$ cat config.mk
export PLATFORM = ihp-sg13g2
export DESIGN_NAME = cia_todgen
export DESIGN_NICKNAME = d
export VERILOG_FILES = /design/src/rtl/cia_pkg.sv /design/src/rtl/cia_phase_acc.sv /design/src/rtl/cia_todgen.sv
export SDC_FILE = /design/constraint.sdc
export NUM_CORES = 1
export LEC_CHECK = 0
export ABC_AREA = 1
export BUFFER_PORTS_ARGS = -buffer_cell sg13g2_buf_2
export CORE_AREA = 24 24 128 106
export DETAILED_ROUTE_END_ITERATION = 10
export DIE_AREA = 0 0 152 130
export MAX_ROUTING_LAYER = Metal4
export PLACE_DENSITY = 0.53
export SKIP_CTS_REPAIR_TIMING = 1
export SYNTH_ARGS = -nofsm -noshare
export SYNTH_HDL_FRONTEND = slang
export SYNTH_SLANG_ARGS = --single-unit
$ cat constraint.sdc
create_clock -name clk -period 3.2 [get_ports clk]
set_clock_uncertainty 0.05 [all_clocks]
set_input_delay 0.64 -clock clk [delete_from_list [all_inputs] [get_ports clk]]
set_output_delay 0.64 -clock clk [all_outputs]
set_load 0.03 [all_outputs]
$ cat src/rtl/cia_pkg.sv
// cia_pkg: shared types, constants and helpers for the CIA TOD generator.
// Used by cia_phase_acc and cia_todgen.
package cia_pkg;

    // Sync state machine: internal generator, acquiring lock, locked to ext_tod.
    typedef enum logic [1:0] {
        ST_INT = 2'd0,
        ST_ACQ = 2'd1,
        ST_EXT = 2'd2
    } todgen_state_t;

    localparam int TOD_HZ_50 = 50;
    localparam int TOD_HZ_60 = 60;

    // Phase step per clk: twice the mains rate, because the wave toggles twice per period.
    function automatic int tod_inc(input logic sel60);
        return sel60 ? 2 * TOD_HZ_60 : 2 * TOD_HZ_50;
    endfunction

    // Nominal mains period in clk cycles.
    function automatic int tod_period(input int clk_hz, input logic sel60);
        return clk_hz / (sel60 ? TOD_HZ_60 : TOD_HZ_50);
    endfunction

endpackage

$ cat src/rtl/cia_phase_acc.sv
// cia_phase_acc: phase accumulator that emits a toggle strobe each time the
// running phase crosses CLK_HZ. Wrapping by subtraction keeps the long-term
// toggle rate exact for any increment.
module cia_phase_acc #(
    parameter int  CLK_HZ = 24000000,
    localparam int ACC_W  = $clog2(CLK_HZ) + 1
) (
    input  logic             clk,
    input  logic             res_n,
    input  logic             en,
    input  logic             clr,
    input  logic [ACC_W-1:0] inc,
    output logic             toggle
);

    localparam logic [ACC_W-1:0] LIMIT = ACC_W'(CLK_HZ);

    logic [ACC_W-1:0] acc;
    logic [ACC_W-1:0] sum;

    // acc < CLK_HZ and inc is small, so the sum never overflows ACC_W bits.
    assign sum    = acc + inc;
    assign toggle = en && !clr && (sum >= LIMIT);

    // Accumulate while enabled, wrap by CLK_HZ on a toggle; clr restarts the phase at 0.
    always_ff @(posedge clk) begin
        // NOTE: sequential state uses non-blocking assignments so every flop samples pre-edge values.
        if (!res_n) begin
            acc <= '0;
        end else if (clr) begin
            acc <= '0;
        end else if (en) begin
            acc <= toggle ? sum - LIMIT : sum;
        end
    end

endmodule

$ cat src/rtl/cia_todgen.sv
// cia_todgen: 50/60 Hz TOD square-wave generator for the CIA TOD pin.
// Optional feature macro CIA_TODGEN_SYNC_EN: lock tod_o to an external
// mains-derived wave (ext_tod) once LOCK_EDGES consecutive in-window edges
// have been seen; fall back to the internal generator on timeout.
module cia_todgen
    import cia_pkg::*;
#(
    parameter int CLK_HZ     = 24000000,
    parameter int LOCK_EDGES = 4
) (
    input  logic clk,
    input  logic res_n,
    input  logic en,
    input  logic sel60,
    input  logic ext_tod,
    output logic tod_o,
    output logic tick,
    output logic ext_lock
);

    localparam int ACC_W = $clog2(CLK_HZ) + 1;

    logic [ACC_W-1:0] inc;
    logic             acc_toggle;
    logic             acc_clr;
    logic             src_ext;
    logic             ext_lvl;

    // sel60 feeds the increment directly, so a rate change applies on the next add.
    assign inc = ACC_W'(tod_inc(sel60));

    cia_phase_acc #(
        .CLK_HZ (CLK_HZ)
    ) u_phase_acc (
        .clk    (clk),
        .res_n  (res_n),
        .en     (en),
        .clr    (acc_clr),
        .inc    (inc),
        .toggle (acc_toggle)
    );

`ifdef CIA_TODGEN_SYNC_EN
    localparam int P60   = tod_period(CLK_HZ, 1'b1);
    localparam int P50   = tod_period(CLK_HZ, 1'b0);
    localparam int CNT_W = $clog2((5 * P50) / 2 + 2) + 1;
    localparam int LCK_W = $clog2(LOCK_EDGES + 1);
    localparam logic [CNT_W-1:0] CNT_MAX = '1;

    logic             ext_ff1, ext_ff2, ext_ff3;
    logic             ext_edge;
    todgen_state_t    state, state_nxt;
    logic [LCK_W-1:0] lock_cnt, lock_cnt_nxt, lock_inc;
    logic [CNT_W-1:0] ival_cnt, ival_cnt_nxt;
    logic [CNT_W-1:0] win_lo, win_hi, ext_to;
    logic             in_win;

    // Two-flop synchronizer for ext_tod plus a delay stage for rising-edge detection.
    always_ff @(posedge clk) begin
        if (!res_n) begin
            ext_ff1 <= 1'b0;
            ext_ff2 <= 1'b0;
            ext_ff3 <= 1'b0;
        end else begin
            ext_ff1 <= ext_tod;
            ext_ff2 <= ext_ff1;
            ext_ff3 <= ext_ff2;
        end
    end

    assign ext_edge = ext_ff2 & ~ext_ff3;

    // ival_cnt reads (cycles since last edge - 1) at the next edge, hence the -1 on
    // the window bounds. Window is P +/- 12.5%, rounded inward.
    assign win_lo = sel60 ? CNT_W'((7 * P60 + 7) / 8 - 1) : CNT_W'((7 * P50 + 7) / 8 - 1);
    assign win_hi = sel60 ? CNT_W'((9 * P60) / 8 - 1)     : CNT_W'((9 * P50) / 8 - 1);
    assign ext_to = sel60 ? CNT_W'((5 * P60) / 2)         : CNT_W'((5 * P50) / 2);

    assign in_win   = (ival_cnt >= win_lo) && (ival_cnt <= win_hi);
    assign lock_inc = lock_cnt + LCK_W'(1);

    // Sync FSM next-state: edge qualification, lock counting and timeouts.
    always_comb begin
        // NOTE: every output of this block gets a default first, so no path can infer a latch.
        state_nxt    = state;
        lock_cnt_nxt = lock_cnt;
        ival_cnt_nxt = (ival_cnt == CNT_MAX) ? ival_cnt : ival_cnt + CNT_W'(1);
        acc_clr      = 1'b0;
        if (!en) begin
            state_nxt    = ST_INT;
            lock_cnt_nxt = '0;
            ival_cnt_nxt = '0;
        end else begin
            case (state)
                ST_INT: begin
                    if (ext_edge) begin
                        state_nxt    = ST_ACQ;
                        lock_cnt_nxt = '0;
                        ival_cnt_nxt = '0;
                    end
                end
                ST_ACQ: begin
                    if (ext_edge) begin
                        ival_cnt_nxt = '0;
                        if (!in_win) begin
                            lock_cnt_nxt = '0;
                        end else begin
                            lock_cnt_nxt = lock_inc;
                            if (lock_inc == LCK_W'(LOCK_EDGES)) state_nxt = ST_EXT;
                        end
                    end else if (ival_cnt > win_hi) begin
                        state_nxt    = ST_INT;
                        lock_cnt_nxt = '0;
                    end
                end
                ST_EXT: begin
                    // Off-window edges keep the lock; only a missing edge drops it.
                    if (ext_edge) begin
                        ival_cnt_nxt = '0;
                    end else if (ival_cnt > ext_to) begin
                        state_nxt    = ST_INT;
                        lock_cnt_nxt = '0;
                        acc_clr      = 1'b1;
                    end
                end
                default: begin
                    state_nxt    = ST_INT;
                    lock_cnt_nxt = '0;
                end
            endcase
        end
    end

    // Sync FSM state register.
    always_ff @(posedge clk) begin
        if (!res_n) begin
            state    <= ST_INT;
            lock_cnt <= '0;
            ival_cnt <= '0;
        end else begin
            state    <= state_nxt;
            lock_cnt <= lock_cnt_nxt;
            ival_cnt <= ival_cnt_nxt;
        end
    end

    // tod_o loads ext_ff1 in EXT, acting as a parallel second synchronizer stage:
    // this gives the 2-clk input-to-output latency with tod_o still registered.
    assign src_ext = (state == ST_EXT);
    assign ext_lvl = ext_ff1;
`else
    logic unused_sync;

    assign src_ext     = 1'b0;
    assign ext_lvl     = 1'b0;
    assign acc_clr     = 1'b0;
    assign unused_sync = ext_tod | (LOCK_EDGES < 0);
`endif

    assign ext_lock = src_ext;

    // Output register: internal wave in INT/ACQ, external wave when locked; tick on 0->1 only.
    always_ff @(posedge clk) begin
        if (!res_n) begin
            tod_o <= 1'b0;
            tick  <= 1'b0;
        end else if (!en) begin
            tick  <= 1'b0;
        end else if (src_ext) begin
            tod_o <= ext_lvl;
            tick  <= ext_lvl & ~tod_o;
        end else begin
            tod_o <= tod_o ^ acc_toggle;
            tick  <= acc_toggle & ~tod_o;
        end
    end

endmodule

==> impl_metrics.json, run 1 <==
{
  "status": "completed",
  "start_util_pct": 38.5,
  "path_max_fanout": 7,
  "endpoint_kind": "flip-flop",
  "fmax_ghz": 0.353,
  "synth_compound_area_share_pct": 13.5,
  "fin_crit_sh_pct": 88.4,
  "comb_power_share_pct": 8.8,
  "drive_above_1_share_pct": 16.3,
  "die-height_um": 130,
  "synth_xor_area_share_pct": 8.71,
  "synth_top_area_share_pct": 40.2,
  "ys_top_cells_by_count": "26 x a21oi_1, 26 x dfrbpq_1, 25 x nand2_1",
  "fanout_violations": 0,
  "power.density_nw_per_um2": 191,
  "hold_start": "u_phase_acc.acc[8]",
  "hold_ws_ps": 241,
  "finalPower_uw": 661,
  "die_w_um": 152,
  "finalSetupViolCount": 0,
  "fin_setup_tns_ps": 0,
  "drtAntennaViolNets": 0,
  "ir_drop_mv": 2.06,
  "clkTransAtPathRegs_ps": 50,
  "htreeDepth": 2,
  "clock-root-buffer": "buf_4",
  "seq_power_share_pct": 70.5,
  "wl_mm": 4.66,
  "boundaryPins": 8,
  "clkPwrFrac_pct": 20.7,
  "gr-usage-all-layers_pct": 4.62,
  "cp_data_arrival_time_ps": 2860,
  "worstSetupStartpointType": "input port",
  "gp_congestion": 0.562,
  "dr.pass1.iters": 4,
  "maxCapViolCount": 0,
  "synth_comb_area_leader": "simple AND/OR/NAND/NOR gates",
  "drt_iter0_markers": 37,
  "layout.nets": 269,
  "grt_first_pass_wirelength_mm": 7.77,
  "slew_violations": 0,
  "ys.warnings.count": 1,
  "final_util_pct": 42.1,
  "clk_latency_ps": 200,
  "clock_sinks": 26,
  "hold_class": "flip-flop to flip-flop",
  "rsz0062_at_grt": "no",
  "power_leakage_nw": 305,
  "cts-buffers-inserted": 5,
  "worstSetupPathType": "input port to flip-flop",
  "synthCells": 222,
  "portBuffers": 5,
  "grt_antenna_before_repair": 0,
  "ys_seq_elements": 26,
  "areaGrowthSynthToFinish_pct": 9.46,
  "setup.worst_path.start": "sel60",
  "diodes": 0,
  "nFillCells": 531,
  "taps": 0,
  "via_per_inst": 5.39,
  "cell_internal_pwr_uw": 539,
  "register_area_sq_um": 1270,
  "gr-total-overflow": 0,
  "rows": 21,
  "cp_data_required_time_ps": 3230,
  "hold_viol": 0,
  "avgSynthCellArea_sq_um": 14.3,
  "r2r_start": "u_phase_acc.acc[2]",
  "netlist-cell-type-count": 28,
  "yosys.area.top_type": "dfrbpq_1",
  "dp_hpwl_mm": 3.55,
  "swShare_pct": 18.4,
  "synthSimpleGateAreaFrac_pct": 30.1,
  "drc": 0,
  "grt_max_degree": 9,
  "cts_tree": "built",
  "grt_pass1_vias": 1431,
  "core_area_sq_um": 8230,
  "multi_input_area_sq_um": 1650,
  "tightest_slew_ps": 222,
  "ys.flop_type": "dfrbpq_1",
  "seq_area_frac_synth_pct": 40.2,
  "muxShareOfSynthArea_pct": 0,
  "power.switching_uw": 122,
  "die-area_sq_um": 19800,
  "relSlewSlack_pct": 91.1,
  "cts.path.max_buffers": 2,
  "syn_area_sq_um": 3170,
  "vias": 1423,
  "routedWlPerCell_um": 17.7,
  "period_needed_ps": 2830,
  "synth.area.top_cells": "dfrbpq_1 40%, a21oi_1 7.4%, xnor2_1 6.4%"
}
[worst paths after layout]
check | end | slack (ps) | cells after the start
setup / recovery | u_phase_acc.acc[13] | 370 | 23
hold / removal | u_phase_acc.acc[8] | 240 | 1
setup reg to reg | u_phase_acc.acc[13] | 670 | 22
hold reg to reg | u_phase_acc.acc[8] | 240 | 1
[state kept, by name, indices dropped and copies added (netlist names)]
signal / count
tod_o: 1
tick: 1
u_phase_acc.acc: 24
[through the flow]
stage	instance area, sq um	instances	setup WS, ps
5_1_grt	3470	264	123
4_1_cts	3470	264	362
6_report	3470	264	371
3_3_place_gp	3380	257	197
2_1_floorplan	3350	247	620
3_5_place_dp	3380	257	189
[metal layers]
layer | routed length (um) | track usage [%]
Metal3 | 2220 | 5.96
Metal2 | 2380 | 7.51
Metal4 | 55 | 0
Metal5 | 0 | -
[power by group through the flow]
stage	clock network [mW]	logic, mW	registers [mW]
5_1_grt	0.156	0.0667	0.467
3_3_place_gp	0	0.0575	0.472
4_1_cts	0.145	0.0587	0.466
2_1_floorplan	0	0.0486	0.470
3_5_place_dp	0	0.0582	0.473
6_report	0.137	0.0583	0.466
[cell type report]
type,instances,area share [%]
multi-input cells,165,47.7
flip-flops and latches,26,36.8
tie cells,27,5.65
repair buffers,18,4.08
inverters,21,3.35
clock buffers,5,2.09
clock inverters,2,0.314
[cells by family after synthesis]
| group | count (synthesis) |
|---|---|
| and+or+nand+nor | 99 |
| AOI/OAI and AO/OA | 47 |
| DFF | 26 |
| xor gates and xnor gates | 19 |
| other | 2 |
| buffers and inverters | 29 |
[worst max-delay path, cell delays in order]
cell and delay [ps]:
buf_2 70, inv_1 50, nand2b_1 70, nand2_2 60, nand3_1 70, nand3_1 140, nor3_2 140, nand3_1 190
nor3_2 140, nand4_1 230, xnor2_1 180, nand2_2 90, nand2_2 50, nand2_2 60, nand2_2 50, nand3_1 90
nand2_2 100, buf_2 120, nand3_1 100, nand2_2 60, nand2_2 50, nand2b_2 30, nor2b_2 90
[cell usage in the layout (no fill, tap or decap), drive strengths merged]
cell type,netlist,routed
nor2,15,15
nand4,3,3
or2,1,1
inv,21,23
nor2b,7,7
dfrbpq,26,26
nand2b,7,7
nand3,13,13
xor2,5,5
o21ai,21,21
tielo,1,1
buf,8,23
xnor2,14,14
nor3,11,11
a21oi,26,26
nand2,39,39
tiehi,1,26
nand3b,1,1
and3,2,2
No activity file was read; power rests on OpenSTA's default activity.
==> run 2: changes to the inputs <==
--- a/config.mk
+++ b/config.mk
@@ -7,11 +7,11 @@
 export LEC_CHECK = 0
 export ABC_AREA = 1
 export BUFFER_PORTS_ARGS = -buffer_cell sg13g2_buf_2
-export CORE_AREA = 24 24 128 106
+export CORE_AREA = 24 24 117 97
 export DETAILED_ROUTE_END_ITERATION = 10
-export DIE_AREA = 0 0 152 130
+export DIE_AREA = 0 0 141 121
 export MAX_ROUTING_LAYER = Metal4
-export PLACE_DENSITY = 0.53
+export PLACE_DENSITY = 0.65
 export SKIP_CTS_REPAIR_TIMING = 1
 export SYNTH_ARGS = -nofsm -noshare
 export SYNTH_HDL_FRONTEND = slang
==> run 2 against run 1 <==
Effect of this change: power fell by 0.76%; sequential share of layout area rose by 0.096 points; register-to-register slack barely moved; die area fell by 14%; sequential cell count did not move; sequential power barely moved.
==> impl_metrics.json, run 2 (synthesis results as in run 1) <==
{
  "seq_power_share_pct": 71.1,
  "drt_iter0_markers": 74,
  "fin_setup_tns_ps": 0,
  "worstSetupStartpointType": "input port",
  "rows": 18,
  "power.switching_uw": 117,
  "worst_slack_ps": 372,
  "htreeDepth": 2,
  "path_max_fanout": 6,
  "taps": 0,
  "drc": 0,
  "fin_crit_sh_pct": 88.4,
  "power.density_nw_per_um2": 190,
  "fmax_ghz": 0.354,
  "layout_common_cells": "26 x a21oi_1, 26 x dfrbpq_1, 26 x tiehi",
  "regMostFlops": "u_phase_acc.acc",
  "regToRegEndpoint": "u_phase_acc.acc[18]",
  "final_util_pct": 54.8,
  "whs_path_depth": 1,
  "worstSetupPathType": "input port to flip-flop",
  "layout.nets": 267,
  "final_cells": 262,
  "hold_ws_ps": 244,
  "dr.pass1.iters": 4,
  "grt_pass1_vias": 1533,
  "r2r_start": "u_phase_acc.acc[2]",
  "relSlewSlack_pct": 90.4,
  "finalSetupViolCount": 0,
  "die-height_um": 121,
  "wl_metal3_mm": 2.11,
  "cts.path.max_buffers": 2,
  "hold_end": "tick",
  "clk_latency_ps": 200,
  "clock-root-buffer": "buf_4",
  "start_util_pct": 50.2,
  "grt_first_pass_wirelength_mm": 7.99,
  "cts-buffers-inserted": 5,
  "cp_data_arrival_time_ps": 2860,
  "design_area_sq_um": 3460,
  "routedWlPerCell_um": 17.2,
  "diodes": 0,
  "largest_register_ff_count": 24,
  "r2r_setup_slack_ps": 660,
  "dr_wl_metal4_um": 71,
  "place_area_sq_um": 3370,
  "portBuffers": 5,
  "wl_mm": 4.50,
  "power_leakage_nw": 189,
  "grt_max_degree": 9,
  "gp_congestion": 0.574,
  "period_needed_ps": 2830,
  "die-area_sq_um": 17100,
  "areaGrowthSynthToFinish_pct": 9.17,
  "preCtsSetupSlack_ps": 195,
  "hold_start": "tod_o",
  "boundaryPins": 8,
  "clkTransAtPathRegs_ps": 50,
  "dp_hpwl_mm": 3.57,
  "comb_power_share_pct": 8.6,
  "drt-metal2-wl_mm": 2.31,
  "endpoint_kind": "flip-flop",
  "finalPower_uw": 656,
  "core_area_sq_um": 6300,
  "hold_viol": 0,
  "gr-usage-all-layers_pct": 5.70,
  "grt_antenna_before_repair": 0,
  "drive_above_1_share_pct": 16.4,
  "die_w_um": 141,
  "hold_class": "flip-flop to flip-flop",
  "cp_data_required_time_ps": 3230,
  "cts_tree": "built",
  "top_regs": "u_phase_acc.acc: 24 flops, tick: 1 flops, tod_o: 1 flops",
  "tightest_slew_ps": 241,
  "slew_violations": 0,
  "nFillCells": 368,
  "drtAntennaViolNets": 0,
  "worstRegToRegCells": 21,
  "swShare_pct": 17.9,
  "cell_internal_pwr_uw": 539,
  "ir_drop_mv": 2.84,
  "vias": 1424,
  "fanout_violations": 0,
  "status": "completed",
  "maxCapViolCount": 0,
  "clock_sinks": 26,
  "clkPwrFrac_pct": 20.2,
  "gr-total-overflow": 0,
  "place_inst": 255,
  "via_per_inst": 5.44,
  "rsz0062_at_grt": "no"
}
run 2: power by group through the flow:
stage,registers (mW),clock network (mW),logic (mW)
2_1_floorplan,0.470,0,0.0486
3_3_place_gp,0.473,0,0.0550
3_5_place_dp,0.473,0,0.0564
4_1_cts,0.467,0.138,0.0567
5_1_grt,0.468,0.151,0.0651
6_report,0.467,0.133,0.0566
run 2: worst max-delay path: stages:
cell      delay (ps)
buf_2             70
nor2_2            40
nor2b_2           80
nand2_2           70
nand3_1          100
nand3_1          160
nor3_2           130
nand3_1          140
nor3_2           130
nand4_1          240
xnor2_1          220
nand2_2           90
nand2_2           50
nand2_2           60
nand2_2           40
nand3_1           80
nand2_2          100
buf_4            140
nand2b_2          60
o21ai_1           90
nand2_1           60
a21oi_1           60
run 2: cell type report:
class / count / area, sq um / area share, %
clock buffer: 5 / 72.6 / 2.10
clock inverter: 2 / 10.9 / 0.315
inverter: 21 / 116 / 3.36
multi-input combinational: 165 / 1650 / 47.9
sequential: 26 / 1270 / 36.9
tie: 27 / 196 / 5.67
timing repair buffer: 16 / 132 / 3.83
run 2: worst max path at each step:
stage,start,endpoint,slack (ps)
3_3_place_gp,sel60,u_phase_acc.acc[18],230
4_1_cts,sel60,u_phase_acc.acc[22],350
3_5_place_dp,sel60,u_phase_acc.acc[22],200
6_report,sel60,u_phase_acc.acc[18],370
5_1_grt,sel60,u_phase_acc.acc[12],50
2_1_floorplan,sel60,u_phase_acc.acc[13],620
run 2: layer usage:
metal   track usage (%)  vias up  part of all wire, %
Metal4                0        0                  1.6
Metal2             9.72      605                   51
Metal5                -        -                    0
Metal3             6.95       18                   47
Metal1                -      801                    -
